<file path="src/rtl/proc_pkg.sv">
// Shared definitions for the 16-bit pipelined processor.
//   ADDR_W / INSTR_W : PC and instruction widths
//   RESET_PC         : PC value after reset
//   OP_*             : opcode field encodings (instr[15:12])
//   fetch_state_e    : fetch stage run/halt state
package proc_pkg;

  localparam int unsigned ADDR_W  = 16;
  localparam int unsigned INSTR_W = 16;

  localparam logic [ADDR_W-1:0] RESET_PC = 16'h0000;

  localparam logic [3:0] OP_HALT = 4'b0000;
  localparam logic [3:0] OP_JMP  = 4'b0111;
  localparam logic [3:0] OP_BEQ  = 4'b0110;
  localparam logic [3:0] OP_BGT  = 4'b0100;
  localparam logic [3:0] OP_BLT  = 4'b0101;

  typedef enum logic {
    RUN    = 1'b0,
    HALTED = 1'b1
  } fetch_state_e;

endpackage

</file>
<file path="src/rtl/pc_target_calc.sv">
// Redirect target computation for the fetch stage (purely combinational).
//   base_i       : PC+2 of the instruction currently in ID
//   b_jmp_i      : 1 = branch (8-bit offset), 0 = jump (12-bit offset)
//   br_offset_i  : signed branch offset in instruction words
//   jmp_offset_i : signed jump offset in instruction words
//   target_o     : base + 2*offset, modulo 2^ADDR_W
module pc_target_calc #(
  parameter int unsigned ADDR_W = 16
) (
  input  logic [ADDR_W-1:0] base_i,
  input  logic              b_jmp_i,
  input  logic [7:0]        br_offset_i,
  input  logic [11:0]       jmp_offset_i,
  output logic [ADDR_W-1:0] target_o
);

  logic [ADDR_W-1:0] br_byte_off;
  logic [ADDR_W-1:0] jmp_byte_off;

  // Offsets are in words; sign-extend and append a zero to get a byte offset.
  assign br_byte_off  = {{(ADDR_W-9){br_offset_i[7]}}, br_offset_i, 1'b0};
  assign jmp_byte_off = {{(ADDR_W-13){jmp_offset_i[11]}}, jmp_offset_i, 1'b0};

  assign target_o = base_i + (b_jmp_i ? br_byte_off : jmp_byte_off);

endmodule

</file>
<file path="src/rtl/fetch_unit.sv">
// Instruction-fetch stage: owns the PC, addresses instruction memory,
// loads the IF/ID register, freezes on halt and counts fetched instructions.
//   clk, reset         : clock and synchronous active-high reset
//   stall              : hold PC and IF/ID
//   pc_op, b_jmp       : redirect request and its type (branch/jump)
//   halt, if_flush     : halt request, invalidate the entry loaded this cycle
//   br_offset/jmp_offset : signed word offsets for the redirect target
//   imem_addr/imem_data  : combinational instruction-memory port
//   if_id_*            : IF/ID pipeline register
//   halted, fetch_count: status outputs
//
// state  | meaning
// RUN    | fetching; halt > stall > redirect > sequential fetch
// HALTED | everything frozen, IF/ID invalid; left only by reset
module fetch_unit #(
  parameter int unsigned       ADDR_W   = proc_pkg::ADDR_W,
  parameter int unsigned       INSTR_W  = proc_pkg::INSTR_W,
  parameter logic [ADDR_W-1:0] RESET_PC = proc_pkg::RESET_PC,
  parameter int unsigned       CNT_W    = 16
) (
  input  logic               clk,
  input  logic               reset,
  input  logic               stall,
  input  logic               pc_op,
  input  logic               b_jmp,
  input  logic               halt,
  input  logic               if_flush,
  input  logic [7:0]         br_offset,
  input  logic [11:0]        jmp_offset,
  output logic [ADDR_W-1:0]  imem_addr,
  input  logic [INSTR_W-1:0] imem_data,
  output logic [INSTR_W-1:0] if_id_instr,
  output logic [ADDR_W-1:0]  if_id_pc_plus2,
  output logic               if_id_valid,
  output logic               halted,
  output logic [CNT_W-1:0]   fetch_count
);

  import proc_pkg::*;

  fetch_state_e       state_q, state_d;
  logic [ADDR_W-1:0]  pc_q, pc_d;
  logic [INSTR_W-1:0] instr_q, instr_d;
  logic [ADDR_W-1:0]  pc_plus2_q, pc_plus2_d;
  logic               valid_q, valid_d;
  logic [CNT_W-1:0]   cnt_q, cnt_d;

  logic [ADDR_W-1:0]  pc_inc;
  logic [ADDR_W-1:0]  target;

  assign pc_inc = pc_q + ADDR_W'(2);

  // Redirects are relative to the instruction sitting in ID.
  pc_target_calc #(
    .ADDR_W (ADDR_W)
  ) u_target (
    .base_i       (pc_plus2_q),
    .b_jmp_i      (b_jmp),
    .br_offset_i  (br_offset),
    .jmp_offset_i (jmp_offset),
    .target_o     (target)
  );

  always_comb begin
    state_d    = state_q;
    pc_d       = pc_q;
    instr_d    = instr_q;
    pc_plus2_d = pc_plus2_q;
    valid_d    = valid_q;
    cnt_d      = cnt_q;

    case (state_q)
      RUN: begin
        if (halt) begin
          valid_d = 1'b0;
          state_d = HALTED;
        end else if (stall) begin
          // Hold everything: the instruction in ID has not resolved yet.
        end else if (pc_op) begin
          pc_d    = target;
          valid_d = 1'b0;
        end else begin
          pc_d       = pc_inc;
          instr_d    = imem_data;
          pc_plus2_d = pc_inc;
          valid_d    = ~if_flush;
          if (!if_flush && (cnt_q != {CNT_W{1'b1}})) begin
            cnt_d = cnt_q + CNT_W'(1);
          end
        end
      end
      HALTED: begin
        valid_d = 1'b0;
      end
      default: begin
        state_d = RUN;
      end
    endcase
  end

  always_ff @(posedge clk) begin
    if (reset) begin
      state_q    <= RUN;
      pc_q       <= RESET_PC;
      instr_q    <= '0;
      pc_plus2_q <= '0;
      valid_q    <= 1'b0;
      cnt_q      <= '0;
    end else begin
      state_q    <= state_d;
      pc_q       <= pc_d;
      instr_q    <= instr_d;
      pc_plus2_q <= pc_plus2_d;
      valid_q    <= valid_d;
      cnt_q      <= cnt_d;
    end
  end

  assign imem_addr      = pc_q;
  assign if_id_instr    = instr_q;
  assign if_id_pc_plus2 = pc_plus2_q;
  assign if_id_valid    = valid_q;
  assign halted         = (state_q == HALTED);
  assign fetch_count    = cnt_q;

endmodule

</file>
<file path="config.mk">
export PLATFORM = asap7
export DESIGN_NAME = fetch_unit
export DESIGN_NICKNAME = d
export VERILOG_FILES = /design/src/rtl/proc_pkg.sv /design/src/rtl/pc_target_calc.sv /design/src/rtl/fetch_unit.sv
export SDC_FILE = /design/constraint.sdc
export NUM_CORES = 1
export LEC_CHECK = 0
export BUFFER_PORTS_ARGS = -buffer_cell BUFx2_ASAP7_75t_R
export CAP_MARGIN = 20
export CORE_UTILIZATION = 30
export CORNER = BC
export DETAILED_ROUTE_END_ITERATION = 6
export HOLD_SLACK_MARGIN = 6.0
export PLACE_DENSITY = 0.53
export RECOVER_POWER = 100
export SLEW_MARGIN = 20
export SYNTH_ARGS = -nofsm -noshare
export SYNTH_HDL_FRONTEND = slang
export SYNTH_HIERARCHICAL = 1
export SYNTH_MINIMUM_KEEP_SIZE = 0
export SYNTH_SLANG_ARGS = --single-unit
export TNS_END_PERCENT = 5
</file>
<file path="constraint.sdc">
# times in ps, capacitances in fF
create_clock -name clk -period 760 [get_ports clk]
set_clock_uncertainty 5 [all_clocks]
set_input_delay 38 -clock clk [delete_from_list [all_inputs] [get_ports clk]]
set_output_delay 38 -clock clk [all_outputs]
set_load 2 [all_outputs]
</file>
<file path="asap7_excerpts/config.mk">
# From asap7/config.mk (excerpt)
# A value set with ?= is a default, which the design's own settings replace.
export DONT_USE_CELLS          = *x1p*_ASAP7* *xp*_ASAP7*
export DONT_USE_CELLS          += SDF* ICG*
export PLACE_DENSITY ?= 0.60
export MIN_ROUTING_LAYER       ?= M2
export MIN_CLK_ROUTING_LAYER   ?= M4
export MAX_ROUTING_LAYER       ?= M7
</file>
<file path="asap7_excerpts/tech.lef">
# From asap7/lef/asap7_tech_1x_201209.lef (excerpt)
LAYER M1
  TYPE ROUTING ;
  DIRECTION VERTICAL ;
  PITCH 0.036 ;
  WIDTH 0.018 ;
END M1
LAYER M2
  TYPE ROUTING ;
  DIRECTION HORIZONTAL ;
  WIDTH 0.018 ;
  PITCH 0.045 0.036 ;
END M2
LAYER M3
  TYPE ROUTING ;
  DIRECTION VERTICAL ;
  PITCH 0.036 ;
  WIDTH 0.018 ;
END M3
LAYER M4
  TYPE ROUTING ;
  DIRECTION HORIZONTAL ;
  PITCH 0.048 ;
  WIDTH 0.024 ;
END M4
LAYER M5
  TYPE ROUTING ;
  DIRECTION VERTICAL ;
  PITCH 0.048 ;
  WIDTH 0.024 ;
END M5
LAYER M6
  TYPE ROUTING ;
  DIRECTION HORIZONTAL ;
  PITCH 0.064 ;
  WIDTH 0.032 ;
END M6
LAYER M7
  TYPE ROUTING ;
  DIRECTION VERTICAL ;
  PITCH 0.064 ;
  WIDTH 0.032 ;
  TYPE ROUTING ;
  DIRECTION VERTICAL ;
END M7
# From asap7/lef/asap7sc7p5t_28_R_1x_220121a.lef (excerpt)
SITE asap7sc7p5t
  CLASS CORE ;
  SIZE 0.054 BY 0.270 ;
END asap7sc7p5t
</file>
<file path="asap7_excerpts/setRC.tcl">
# From asap7/setRC.tcl (excerpt)
# Resistance in kohm and capacitance in fF, per um of wire. Final timing uses extracted values instead.
set_layer_rc -layer M2 -resistance 4.62311E-02 -capacitance 1.84542E-01
set_layer_rc -layer M3 -resistance 3.63251E-02 -capacitance 1.53955E-01
set_layer_rc -layer M4 -resistance 2.03083E-02 -capacitance 1.89434E-01
set_layer_rc -layer M5 -resistance 1.93005E-02 -capacitance 1.71593E-01
set_layer_rc -layer M6 -resistance 1.18619E-02 -capacitance 1.76146E-01
set_layer_rc -layer M7 -resistance 1.25311E-02 -capacitance 1.47030E-01
set_wire_rc -signal -resistance 3.23151E-02 -capacitance 1.73323E-01
set_wire_rc -clock -resistance 5.13971E-02 -capacitance 1.44549E-01
</file>
<file path="asap7_excerpts/cells.lib">
/* An excerpt, not the whole library; the values are those that the flow read. Cells: for some kinds
   of gate, the type with the most total area after synthesis (run 1). It also covers part of the
   worst setup path after synthesis (run 1). Delay tables are given for some arcs of that path.
   Further tables are examples, with their first few index points only. All files have the units and
   conditions of the first. Everything else is left out. */
/* asap7/lib/NLDM/asap7sc7p5t_AO_RVT_FF_nldm_211120.lib.gz */
library (asap7sc7p5t_AO_RVT_FF_nldm_211120) {
  delay_model : table_lookup;
  capacitive_load_unit (1,ff);
  leakage_power_unit : "1pW";
  time_unit : "1ps";
  voltage_unit : "1V";
  nom_temperature : 0;
  nom_voltage : 0.77;
  operating_conditions (PVT_0P77V_0C) {
    process : 1;
    temperature : 0;
    voltage : 0.77;
  }
  cell (AO21x1_ASAP7_75t_R) {
    area : 0.08748;
    leakage_power () {
      value : 82.0151;
    }
    pin (Y) {
      direction : output;
      function : "(A1 * A2) + (B)";
      max_capacitance : 46.08;
    }
    pin (A1) {
      direction : input;
      capacitance : 0.620008;
      rise_capacitance : 0.620008;
      fall_capacitance : 0.611597;
    }
    pin (A2) {
      direction : input;
      capacitance : 0.634173;
      rise_capacitance : 0.634173;
      fall_capacitance : 0.634001;
    }
    pin (B) {
      direction : input;
      capacitance : 0.634463;
      rise_capacitance : 0.626818;
      fall_capacitance : 0.634463;
    }
  }
}
/* asap7/lib/NLDM/asap7sc7p5t_INVBUF_RVT_FF_nldm_220122.lib.gz */
library (asap7sc7p5t_INVBUF_RVT_FF_nldm_211120) {
  lu_table_template (delay_template_7x7_x1) {
    variable_1 : input_net_transition;
    variable_2 : total_output_net_capacitance;
  }
  cell (BUFx2_ASAP7_75t_R) {
    area : 0.0729;
    pin (Y) {
      direction : output;
      function : "A";
      max_capacitance : 92.16;
      timing () {
        related_pin : "A";
        timing_sense : positive_unate;
        timing_type : combinational;
        cell_fall (delay_template_7x7_x1) {
          index_1 ("5, 10, 20, 40, 80, 160, 320");
          index_2 ("1.44, 2.88, 5.76, 11.52, 23.04, 46.08, 92.16");
          values ( \
            "13.3951, 15.6055, 19.421, 26.363, 39.8217, 66.6058, 120.096", \
            "15.033, 17.2451, 21.0313, 27.9712, 41.4448, 68.2199, 121.71", \
            "18.1586, 20.3794, 24.1683, 31.066, 44.5322, 71.325, 124.821", \
            "22.9131, 25.2633, 29.1814, 36.1697, 49.6531, 76.4239, 129.922", \
            "29.5341, 32.0679, 36.0939, 43.2757, 56.7233, 83.4518, 136.725", \
            "38.7051, 41.5085, 45.8997, 53.2235, 66.7106, 93.3994, 146.873", \
            "51.8613, 55.0698, 59.9474, 67.7138, 81.4166, 108.192, 161.789" \
          );
        }
      }
    }
    pin (A) {
      direction : input;
      capacitance : 0.577042;
      rise_capacitance : 0.577042;
      fall_capacitance : 0.576706;
    }
  }
  cell (INVx1_ASAP7_75t_R) {
    area : 0.04374;
    leakage_power () {
      value : 32.6162;
    }
    pin (Y) {
      direction : output;
      function : "!A";
      max_capacitance : 46.08;
      timing () {
        related_pin : "A";
        timing_sense : negative_unate;
        timing_type : combinational;
        cell_fall (delay_template_7x7_x1) {
          index_1 ("5, 10, 20, 40, 80, 160, 320");
          index_2 ("0.72, 1.44, 2.88, 5.76, 11.52, 23.04, 46.08");
          values ( \
            "4.69356, 6.37879, 9.72935, 16.3992, 29.7051, 56.2699, 109.458", \
            "5.91043, 7.93671, 11.3697, 17.9746, 31.2557, 57.8164, 110.967", \
            "7.4414, 10.1602, 14.3589, 21.2492, 34.4354, 61.0358, 114.182", \
            "9.35102, 13.0167, 18.6943, 27.2499, 40.9069, 67.4718, 120.526", \
            "11.6061, 16.525, 24.021, 35.6269, 53.035, 80.1167, 133.667", \
            "14.0438, 20.6049, 30.6629, 45.8437, 69.4384, 104.651, 159.314", \
            "15.9662, 24.7547, 38.2493, 58.9832, 90.5531, 137.12, 207.424" \
          );
        }
      }
    }
    pin (A) {
      direction : input;
      capacitance : 0.683716;
      rise_capacitance : 0.683678;
      fall_capacitance : 0.683716;
    }
  }
}
/* asap7/lib/NLDM/asap7sc7p5t_SEQ_RVT_FF_nldm_220123.lib */
library (asap7sc7p5t_SEQ_RVT_FF_nldm_220123) {
  power_lut_template (passive_power_template_7x1) {
    variable_1 : input_transition_time;
  }
  cell (DFFHQNx1_ASAP7_75t_R) {
    area : 0.2916;
    leakage_power () {
      value : 150.698;
    }
    pin (QN) {
      direction : output;
      function : "IQN";
      max_capacitance : 46.08;
    }
    pin (CLK) {
      direction : input;
      capacitance : 0.52201;
      rise_capacitance : 0.517449;
      fall_capacitance : 0.52201;
      internal_power () {
        when : "(!D * !QN)";
        fall_power (passive_power_template_7x1) {
          index_1 ("5, 10");
          values ( \
            "0.729938, 0.724046" \
          );
        }
      }
    }
    pin (D) {
      direction : input;
      capacitance : 0.62135;
      rise_capacitance : 0.62135;
      fall_capacitance : 0.619256;
    }
    ff (IQN,IQNN) {
      clocked_on : "CLK";
      next_state : "!D";
    }
  }
}
</file>
=== The excerpt's cells in the synthesized netlist (run 1) ===
{| class="wikitable"
|+ Cells by type
! library cell !! number !! total area (µm²)
|-
| DFFHQNx1 || 66 || 19.246
|-
| AO21x1 || 52 || 4.549
|-
| INVx1 || 79 || 3.455
|-
| BUFx2 || 30 || 2.187
|-
| other types (33) || 327 || 35.590
|-
| total || 554 || 65.027
|}

=== Slew, load and delay along the worst setup path after synthesis (run 1) ===
No wires, ideal clock.

* Kind: register to register
* Launch clock arrival: 0.0 ps

{| class="wikitable"
|+ Arcs
! library cell !! timing arc !! edges !! input slew (ps) !! load capacitance (fF) !! arc delay (ps) !! arrival at the output (ps)
|-
| DFFHQNx1 || CLK->QN || rise->rise || 0.0 || 1.74 || 36.7 || 36.7
|-
| INVx1 || A->Y || rise->fall || 19.1 || 2.58 || 13.2 || 49.9
|-
| BUFx2 || A->Y || fall->fall || 16.7 || 5.22 || 22.4 || 72.3
|-
| AND2x2 || B->Y || fall->fall || 16.1 || 1.08 || 17.0 || 89.3
|-
| MAJx2 || C->Y || fall->fall || 6.4 || 0.63 || 18.4 || 107.7
|-
| AO21x1 || A2->Y || fall->fall || 6.8 || 3.09 || 20.4 || 128.2
|-
| OR3x1 || B->Y || fall->fall || 18.2 || 0.63 || 21.8 || 150.0
|-
| AO21x1 || B->Y || fall->fall || 8.2 || 0.43 || 14.8 || 164.8
|-
| OA211x2 || B->Y || fall->fall || 5.9 || 0.51 || 24.0 || 188.8
|-
| AO32x1 || A3->Y || fall->fall || 8.9 || 1.08 || 24.0 || 212.8
|-
| XOR2x2 || B->Y || fall->rise || 10.4 || 0.65 || 24.1 || 236.8
|-
| AND3x1 || A->Y || rise->rise || 6.7 || 0.63 || 16.1 || 253.0
|-
| AO21x1 || B->Y || rise->rise || 8.7 || 0.49 || 10.8 || 263.7
|-
| AO32x1 || B1->Y || rise->rise || 6.9 || 0.62 || 17.0 || 280.8
|}

* Arrival: 280.8 ps
* Required time: 739.6 ps
* Path slack: 458.9 ps

==> results of run 1 <==
[cell families (layout without fill, tap and decap cells)]
family / after synthesis / in the layout / share of synthesized area
adders and majority gates: 9 / 9 / 0.0193
AOI/OAI and AO/OA: 138 / 138 / 0.229
buffers and inverters: 116 / 208 / 0.0996
DFF: 66 / 66 / 0.296
and+or+nand+nor: 185 / 185 / 0.257
xor gates and xnor gates: 40 / 40 / 0.0989
[state kept, by name, summed over array words and instances (netlist names)]
register	cells
fetch_count	16
if_id_instr	16
if_id_pc_plus2	16
imem_addr	16
halted	1
if_id_valid	1
[Yosys cell counts]
cell and number:
MAJx2 8, INVx2 1, BUFx4f 1, AND4x1 2, OR3x2 1, OAI21x1 8
DFFHQNx1 66, INVx3 1, OA31x2 1, OR4x2 1, OA21x2 12, AO221x1 2
XNOR2x2 20, BUFx2 30, AND3x1 30, AOI211x1 4, AND2x4 1, NAND2x1 24
AO21x2 3, BUFx6f 4, AO31x2 1, AO22x1 1, FAx1 1, OR2x2 26
OR3x1 29, NOR2x1 13, AOI21x1 11, AND2x2 36, AO33x2 1, OA211x2 27
OR5x1 5, INVx1 79, XOR2x2 19, AO32x1 15, AO21x1 52, XNOR2x1 1
OR4x1 17
[final timing paths]
path	from	end	slack (ps)	cells past startpoint
max	if_id_pc_plus2[10]	imem_addr[14]	451	12
min	stall	if_id_valid	17	4
max reg2reg	if_id_pc_plus2[10]	imem_addr[14]	451	12
min reg2reg	fetch_count[15]	fetch_count[15]	33	1
[final cells by class]
class / instances / area share
Clock buffer: 14 / 0.0312
Clock inverter: 2 / 0.00517
Inverter: 81 / 0.0469
Multi-Input combinational cell: 372 / 0.516
Sequential cell: 66 / 0.253
Tap cell: 108 / 0.0413
Timing Repair Buffer: 111 / 0.107
[metal layers]
| layer | wire length (um) | track usage | share of wire |
|---|---|---|---|
| M7 | 0 | 0 | 0 |
| M6 | 0 | 0 | 0 |
| M5 | 56 | 0.0233 | 0.038 |
| M4 | 121 | 0.0201 | 0.082 |
| M3 | 663 | 0.117 | 0.45 |
| M2 | 642 | 0.153 | 0.43 |
[worst max-delay path, cell delays in order (launching register included)]
cell and delay [ps]:
DFFHQNx1 46, INVx1 25, AND2x2 23, MAJx2 19
AO21x1 23, OR3x1 23, AO21x1 15, OA211x2 24
AO32x1 25, XOR2x2 25, AND3x1 17, AO21x1 12
AO32x1 18
[cells in the final DEF (no fill, tap or decap), drive strengths merged]
master and count:
BUF 125, INV 82, DFFHQN 66, AO21 55
AND2 37, AND3 30, OR3 30, OA211 27
OR2 26, NAND2 24, XNOR2 21, XOR2 19
OR4 18, AO32 15, NOR2 13, OA21 12
AOI21 11, OAI21 8, MAJ 8, OR5 5
AOI211 4, AND4 2, AO221 2, AO22 1
OA31 1, CKINVDC 1, AO31 1, AO33 1
FA 1
[where the power goes]
part	switching [uW]	internal, uW	total, uW
logic	27.7	30.0	57.7
clock network	53.3	85.8	139
registers	2.74	135	138
[metrics by stage]
step | hold WS [ps] | utilization | setup WS (ps)
6_report | 17.1 | 0.356 | 451
2_1_floorplan | 31.1 | - | 459
5_1_grt | 14.9 | 0.356 | 441
3_5_place_dp | 33.3 | 0.343 | 416
4_1_cts | 14.7 | 0.356 | 452
3_3_place_gp | 33.4 | 0.342 | 420
==> impl_metrics.env, run 1 <==
export IMPL_power_uw=335
export IMPL_htreeDepth=3
export IMPL_synth_top_area_cell="DFFHQNx1"
export IMPL_synthCells=554
export IMPL_layout_cells_non_filler=754
export IMPL_n_antenna_cell=0
export IMPL_yosys_top_cells_area="DFFHQNx1 (30%), AO21x1 (7.0%), INVx1 (5.3%), XNOR2x2 (4.9%), AND2x2 (4.8%)"
export IMPL_syn_nets=598
export IMPL_ios=109
export IMPL_drtAntennaViolNets=0
export IMPL_vias=5075
export IMPL_postCtsSetupRepairBufs=0
export IMPL_routabilityCongestion=0.543
export IMPL_drt_iter0_markers=149
export IMPL_syn2layout_area_growth_pct=17.2
export IMPL_crit_path_start_kind="register"
export IMPL_p_leak_uw=0.0529
export IMPL_finalInstanceArea_sq_um=76.2
export IMPL_slew_violations=0
export IMPL_critPathKind="reg2reg"
export IMPL_finalSetupViolations=0
export IMPL_setup_tns_ps=0
export IMPL_die_y_um=16.7
export IMPL_finalCritPeriodShare=0.407
export IMPL_start_util=0.304
export IMPL_cp_arrival_ps=345
export IMPL_status="finished clean"
export IMPL_grt_pass1_vias=4736
export IMPL_grt_pass1_wl_mm=2.34
export IMPL_cts_num_sinks=66
export IMPL_overflow=0
export IMPL_critPathCaptureType="register"
export IMPL_ys_ff_latch=66
export IMPL_post_route_min_period_ps=309
export IMPL_postCtsHoldBufs=1
export IMPL_clk_insertion_delay_late_ps=48
export IMPL_placedInstanceArea_sq_um=73.5
export IMPL_wire_per_inst_um=1.97
export IMPL_maxCapViolCount=0
export IMPL_clk_path_buf_depth=2
export IMPL_numPortBuffers=108
export IMPL_worstMarginPinSlew_ps=203
export IMPL_syn_area_sq_um=65.0
export IMPL_n_fill_cell=1065
export IMPL_worstPathRequired_ps=796
export IMPL_dp_hpwl_mm=1.13
export IMPL_hold_path_class="in2reg"
export IMPL_rows=54
export IMPL_placed_cells=737
export IMPL_route_detailed_drc=0
export IMPL_tritoncts="built"
export IMPL_drive_gt1_frac=0.440
export IMPL_clock_fmax_ghz=3.23
export IMPL_core_area_sq_um=214
export IMPL_relSlewSlack=0.366
export IMPL_grt_max_degree=37
export IMPL_wirelength_mm=1.48
export IMPL_rsz0062_at_grt="false"
export IMPL_numCtsBuffers=9
export IMPL_synth_top_cell_area_share=0.296
export IMPL_ir_drop_v=0.00130
export IMPL_synth_warnings=33
export IMPL_power_density_nw_per_um2=4390
export IMPL_grt_total_usage=0.0640
export IMPL_yosysSeqAreaShare=0.296
export IMPL_root_buffer="BUFx4"
export IMPL_synth_distinct_cells=37
export IMPL_final_hold_violation_count=0
export IMPL_dieArea_sq_um=280
export IMPL_layout_nets=685
export IMPL_crit_fanout=8
export IMPL_seq_area_sq_um=19.2
export IMPL_die_w_um=16.7
export IMPL_dr_pass1_iters=4
export IMPL_synth_area_per_cell_sq_um=0.117
export IMPL_path_clk_slew_ps=17
export IMPL_multi_input_area_sq_um=39.3
export IMPL_viasPerCell=6.73
export IMPL_post_cts_resized=0
Note: power is estimated with default switching activity, not from simulation.
==> run 2, diff against run 1 <==
--- a/config.mk
+++ b/config.mk
@@ -11,7 +11,7 @@
 export CORNER = BC
 export DETAILED_ROUTE_END_ITERATION = 6
 export HOLD_SLACK_MARGIN = 6.0
-export PLACE_DENSITY = 0.53
+export PLACE_DENSITY = 0.54
 export RECOVER_POWER = 100
 export SLEW_MARGIN = 20
 export SYNTH_ARGS = -nofsm -noshare
==> constraint.sdc (replaced) <==
# times in ps, capacitances in fF
create_clock -name clk -period 259 [get_ports clk]
set_clock_uncertainty 5 [all_clocks]
set_input_delay 12.95 -clock clk [delete_from_list [all_inputs] [get_ports clk]]
set_output_delay 12.95 -clock clk [all_outputs]
set_load 2 [all_outputs]
==> run 2 against run 1 <==
  * Sequential power grew to 2.9 times the previous value
  * Sequential share of layout area decreased by 2.4 points
  * Non-clock buffer count grew 99
  * The flow now finishes with violations (setup timing)
  * Utilization is 3.8 points higher
  * Worst setup slack got worse by 470 ps
  * Combinational power rose to 3.6 times the previous value
  * Die area did not move
  * First-iteration DRC count shrank 36%
  * Final cell count is 13% higher
  * Register-to-register slack worse by 470 ps
  * Final area grew 11%
  * Critical path depth increased by 1
==> impl_metrics.env, run 2 (synthesis gave the netlist of run 1 again) <==
export IMPL_status="finished, violations left"
export IMPL_failed_checks="setup timing"
export IMPL_path_buf_inv=2
export IMPL_cpMostUsedCell="AO21x1"
export IMPL_wire_per_inst_um=1.87
export IMPL_slew_violations=0
export IMPL_hold_slack_ps=7.12
export IMPL_critPathKind="reg2reg"
export IMPL_cp_arrival_ps=313
export IMPL_maxCapViolCount=0
export IMPL_critPathCaptureType="register"
export IMPL_grt_total_usage=0.0679
export IMPL_layout_nets=784
export IMPL_power_density_nw_per_um2=12000
export IMPL_crit_fanout=3
export IMPL_relSlewSlack=0.630
export IMPL_clk_insertion_delay_late_ps=49
export IMPL_viasPerCell=6.44
export IMPL_die_w_um=16.7
export IMPL_rows=54
export IMPL_grt_max_degree=39
export IMPL_final_common_cell="BUFx2"
export IMPL_final_util=0.394
export IMPL_drive_gt1_frac=0.522
export IMPL_crit_chain="INVx2 -> AND2x2 -> AO33x2 -> AO221x1 -> MAJx2 -> AO21x2 -> BUFx3 -> AO21x1 -> AO21x1 -> XOR2x2 -> NAND2x1 -> AO21x1 -> AOI21x1"
export IMPL_r2r_setup_slack_ps=-24
export IMPL_grt_pass1_vias=5264
export IMPL_grt_pass1_wl_mm=2.49
export IMPL_rsz0062_at_grt="true"
export IMPL_endpoint="imem_addr[12]"
export IMPL_dr_pass1_iters=4
export IMPL_n_antenna_cell=0
export IMPL_multi_input_area_sq_um=39.4
export IMPL_slowest_delay_ps=46
export IMPL_seq_area_sq_um=19.2
export IMPL_ios=109
export IMPL_final_hold_violation_count=0
export IMPL_path_clk_slew_ps=20
export IMPL_worstMarginPinSlew_ps=119
export IMPL_clock_fmax_ghz=3.53
export IMPL_cpMaxStageDelayCell="DFFHQNx1"
export IMPL_hold_path_class="in2reg"
export IMPL_finalSetupViolations=8
export IMPL_crit_path_start_kind="register"
export IMPL_post_route_min_period_ps=283
export IMPL_overflow=0
export IMPL_route_detailed_drc=0
export IMPL_critical_path_startpoint="if_id_pc_plus2[1]"
export IMPL_wirelength_mm=1.59
export IMPL_numCtsBuffers=9
export IMPL_worstPathRequired_ps=289
export IMPL_ir_drop_v=0.00324
export IMPL_r2r_start="if_id_pc_plus2[1]"
export IMPL_vias=5497
export IMPL_finalInstanceArea_sq_um=84.4
export IMPL_syn2layout_area_growth_pct=29.7
export IMPL_placedInstanceArea_sq_um=79.0
export IMPL_n_fill_cell=1076
export IMPL_clk_path_buf_depth=2
export IMPL_drt_iter0_markers=96
export IMPL_cts_num_sinks=66
export IMPL_cp_depth=13
export IMPL_numPortBuffers=108
export IMPL_setup_ws_ps=-23.9
export IMPL_routabilityCongestion=0.549
export IMPL_dieArea_sq_um=280
export IMPL_drtAntennaViolNets=0
export IMPL_rr_endpoint="imem_addr[12]"
export IMPL_finalCritPeriodShare=1.09
export IMPL_die_y_um=16.7
export IMPL_tritoncts="built"
export IMPL_final_cell_mix="BUFx2 (148), INVx1 (77), DFFHQNx1 (66), BUFx3 (58), AO21x1 (50)"
export IMPL_start_util=0.304
export IMPL_path_delay_family="compound AO/OA/AOI/OAI gates"
export IMPL_rr_worst_depth=13
export IMPL_dp_hpwl_mm=1.19
export IMPL_root_buffer="BUFx4"
export IMPL_p_leak_uw=0.0606
export IMPL_htreeDepth=3
export IMPL_core_area_sq_um=214
[run 2: changes by cell type in the layout (fill, tap and decap cells not counted), moves of 2 or more]
| cell | delta |
|---|---|
| AO21x1 | -2 |
| AO21x2 | +2 |
| BUFx12 | +2 |
| BUFx2 | +38 |
| BUFx3 | +58 |
| BUFx6f | +3 |
| INVx1 | -3 |
| INVx2 | +3 |
[run 2: cell type report]
class,instances,area share
clock buffer,14,0.0271
timing repair buffer,210,0.195
sequential,66,0.228
tap,108,0.0373
inverter,81,0.0429
clock inverter,2,0.00259
multi-input combinational,372,0.467
[run 2: repair_timing]
item,CTS,global route
pin swaps,11,7
gates cloned,0,0
endpoints found under the setup margin,8,9
gates resized for setup,2,0
setup buffers,0,2
endpoints found under the hold margin,29,8
hold buffers,29,8
[run 2: worst min path at each step]
stage | cells after the start | end | start
after global placement | 1 | fetch_count[15] | fetch_count[15]
after detailed placement | 2 | halted | halt
after floorplan | 1 | halted | halt
after global routing | 4 | imem_addr[5] | reset
after CTS | 4 | if_id_instr[4] | imem_data[4]
final | 4 | imem_addr[5] | reset
[run 2: stage by stage]
step	instances	setup TNS (ps)	total power, uW	worst slack, ps
after detailed placement	798	-187	612	-30.1
after CTS	843	-134	1010	-26.7
after global placement	798	-177	611	-29.6
final	853	-148	1010	-23.9
after global routing	853	-205	1040	-30.2
after floorplan	554	-85.8	554	-26.6
[run 2: worst reg2reg max path, stage delays in order (launching register included)]
cell	delay, ps
DFFHQNx1	46
INVx2	9
AND2x2	15
AO33x2	26
AO221x1	23
MAJx2	21
AO21x2	18
BUFx3	14
AO21x1	18
AO21x1	17
XOR2x2	25
NAND2x1	6
AO21x1	17
AOI21x1	9
[run 2: routing by layer]
layer	up-vias	wire length, um	track usage
M1	2250	-	-
M2	2913	654	0.156
M3	270	749	0.131
M4	64	131	0.0223
M5	0	56	0.0220
M6	0	0	0
M7	-	0	0
[run 2: power by group]
part / switching (uW) / leakage [uW] / internal [uW]
registers: 6.29 / 0.0108 / 397
logic: 92.0 / 0.0475 / 115
clock network: 157 / 0.00223 / 244
total: 256 / 0.0606 / 756
==> run 3, diff against run 2 <==
--- a/config.mk
+++ b/config.mk
@@ -7,11 +7,11 @@
 export LEC_CHECK = 0
 export BUFFER_PORTS_ARGS = -buffer_cell BUFx2_ASAP7_75t_R
 export CAP_MARGIN = 20
-export CORE_UTILIZATION = 30
+export CORE_UTILIZATION = 51
 export CORNER = BC
 export DETAILED_ROUTE_END_ITERATION = 6
 export HOLD_SLACK_MARGIN = 6.0
-export PLACE_DENSITY = 0.54
+export PLACE_DENSITY = 0.81
 export RECOVER_POWER = 100
 export SLEW_MARGIN = 20
 export SYNTH_ARGS = -nofsm -noshare
==> run 3 against run 2 <==
  * The run still ends with setup timing unresolved
  * Global-route usage grew 3.2 points
  * Critical path depth unchanged
  * Sequential share of layout area up 0.68 points
  * Combinational power decreased by 4%
  * Critical endpoint unchanged
  * Largest cell class unchanged
==> impl_metrics.env, run 3 (synthesis gave the netlist of run 1 again) <==
export IMPL_rows=41
export IMPL_wire_per_inst_um=1.78
export IMPL_grt_total_usage=0.0997
export IMPL_drt_iter0_markers=86
export IMPL_relSlewSlack=0.647
export IMPL_crit_chain="INVx2 -> BUFx3 -> AO33x2 -> AO221x1 -> MAJx2 -> AO21x2 -> BUFx3 -> AO21x1 -> AO21x1 -> XOR2x2 -> NAND2x1 -> AO21x1 -> AOI21x1"
export IMPL_finalSetupViolations=8
export IMPL_final_cell_mix="BUFx2 (144), INVx1 (77), DFFHQNx1 (66), AO21x1 (50), BUFx3 (45)"
export IMPL_critPathKind="reg2reg"
export IMPL_critPathCaptureType="register"
export IMPL_start_util=0.523
export IMPL_worstMarginPinSlew_ps=113
export IMPL_path_delay_family="compound AO/OA/AOI/OAI gates"
export IMPL_syn2layout_area_growth_pct=26.0
export IMPL_final_util=0.659
export IMPL_tritoncts="built"
export IMPL_vias=5573
export IMPL_cts_num_sinks=66
export IMPL_slowest_delay_ps=43
export IMPL_cpMostUsedCell="AO21x1"
export IMPL_crit_fanout=3
export IMPL_route_m4_wl_um=151
export IMPL_critical_path_startpoint="if_id_pc_plus2[1]"
export IMPL_placedInstanceArea_sq_um=77.5
export IMPL_drive_gt1_frac=0.510
export IMPL_numCtsBuffers=9
export IMPL_wl_m3_um=712
export IMPL_grt_max_degree=34
export IMPL_root_buffer="BUFx4"
export IMPL_grt_pass1_wl_mm=2.37
export IMPL_status="finished, violations left"
export IMPL_die_y_um=13.3
export IMPL_setup_tns_ps=-117
export IMPL_maxCapViolCount=0
export IMPL_endpoint="imem_addr[12]"
export IMPL_failed_checks="setup timing"
export IMPL_routabilityCongestion=0.593
export IMPL_power_switching_uw=250
export IMPL_grt_pass1_vias=5320
export IMPL_overflow=0
export IMPL_power_density_nw_per_um2=12000
export IMPL_worstPathRequired_ps=288
export IMPL_rr_worst_depth=13
export IMPL_layout_nets=766
export IMPL_p_leak_uw=0.0589
export IMPL_final_hold_violation_count=0
export IMPL_final_common_cell="BUFx2"
export IMPL_dieArea_sq_um=177
export IMPL_drtAntennaViolNets=0
export IMPL_cp_depth=13
export IMPL_r2r_setup_slack_ps=-21
export IMPL_crit_path_start_kind="register"
export IMPL_hold_path_class="in2reg"
export IMPL_numPortBuffers=108
export IMPL_pwr_share_clk=0.389
export IMPL_viasPerCell=6.89
export IMPL_cell_internal_pwr_uw=734
export IMPL_wirelength_mm=1.44
export IMPL_power_uw=985
export IMPL_ios=109
export IMPL_ir_drop_v=0.00832
export IMPL_clock_fmax_ghz=3.58
export IMPL_setup_ws_ps=-20.6
export IMPL_power_frac_seq=0.410
export IMPL_path_clk_slew_ps=19
export IMPL_n_antenna_cell=0
export IMPL_post_route_min_period_ps=280
export IMPL_finalInstanceArea_sq_um=81.9
export IMPL_die_w_um=13.3
export IMPL_m2_length_um=528
export IMPL_worstHoldStart="imem_data[7]"
export IMPL_cp_arrival_ps=309
export IMPL_rr_endpoint="imem_addr[12]"
export IMPL_r2r_start="if_id_pc_plus2[1]"
export IMPL_dr_pass1_iters=3
export IMPL_htreeDepth=3
export IMPL_clk_path_buf_depth=2
export IMPL_cpMaxStageDelayCell="DFFHQNx1"
export IMPL_sw_frac_of_total=0.254
export IMPL_slew_violations=0
export IMPL_dp_hpwl_mm=1.09
export IMPL_clk_insertion_delay_late_ps=47
export IMPL_combPwrFrac=0.201
export IMPL_finalCritPeriodShare=1.08
export IMPL_core_area_sq_um=124
export IMPL_rsz0062_at_grt="true"
export IMPL_path_buf_inv=3
export IMPL_route_detailed_drc=0
[run 3: area by class of cell]
type / count / area (sq um)
inverter: 81 / 3.62
fill: 639 / 42.4
tap: 82 / 2.39
timing repair buffer: 192 / 14.9
multi-input combinational: 372 / 39.4
clock inverter: 3 / 0.262
sequential: 66 / 19.2
clock buffer: 13 / 2.14
[run 3: through the flow]
stage,setup WS (ps),hold slack [ps],instances
after floorplan,-26.6,13.1,554
after global placement,-27.3,30.7,765
after detailed placement,-29.5,31.0,765
after CTS,-23.3,7.45,807
after global routing,-26.5,6.26,809
final,-20.6,8.69,809
[run 3: how the worst min path moves through the flow]
stage	end	slack, ps	cells after the start
6_report	if_id_instr[7]	9	4
5_1_grt	if_id_instr[4]	6	4
4_1_cts	if_id_instr[7]	7	4
3_5_place_dp	halted	31	2
3_3_place_gp	halted	31	2
2_1_floorplan	halted	13	1
[run 3: worst reg2reg max path, delay by kind of cell, from the launching register on]
| kind | cells | stage delay [ps] |
|---|---|---|
| DFF | 1 | 43 |
| buffers and inverters | 3 | 38 |
| adders and majority gates | 1 | 21 |
| xor gates and xnor gates | 1 | 25 |
| AOI/OAI and AO/OA | 7 | 129 |
| and+or+nand+nor | 1 | 6 |
[run 3: timing repair]
action | 4_1_cts | 5_1_grt
pin swaps | 11 | 6
resized for setup | 2 | 1
hold buffers | 26 | 0
setup buffers | 0 | 2
endpoints found under the setup margin | 7 | 9
endpoints found under the hold margin | 30 | 0
[run 3: metal layers]
layer,part of all wire,global-route usage,vias to the layer above
M7,0,0,-
M6,0,0,0
M5,0.034,0.0292,0
M4,0.10,0.0349,67
M3,0.49,0.205,346
M2,0.37,0.218,2946
M1,-,-,2214
[run 3: power groups by stage]
| stage | registers (uW) | logic [uW] | clock network, uW |
|---|---|---|---|
| 4_1_cts | 404 | 198 | 383 |
| 6_report | 404 | 198 | 383 |
| 3_5_place_dp | 419 | 189 | 0 |
| 5_1_grt | 404 | 207 | 395 |
| 3_3_place_gp | 418 | 187 | 0 |
| 2_1_floorplan | 417 | 137 | 0 |
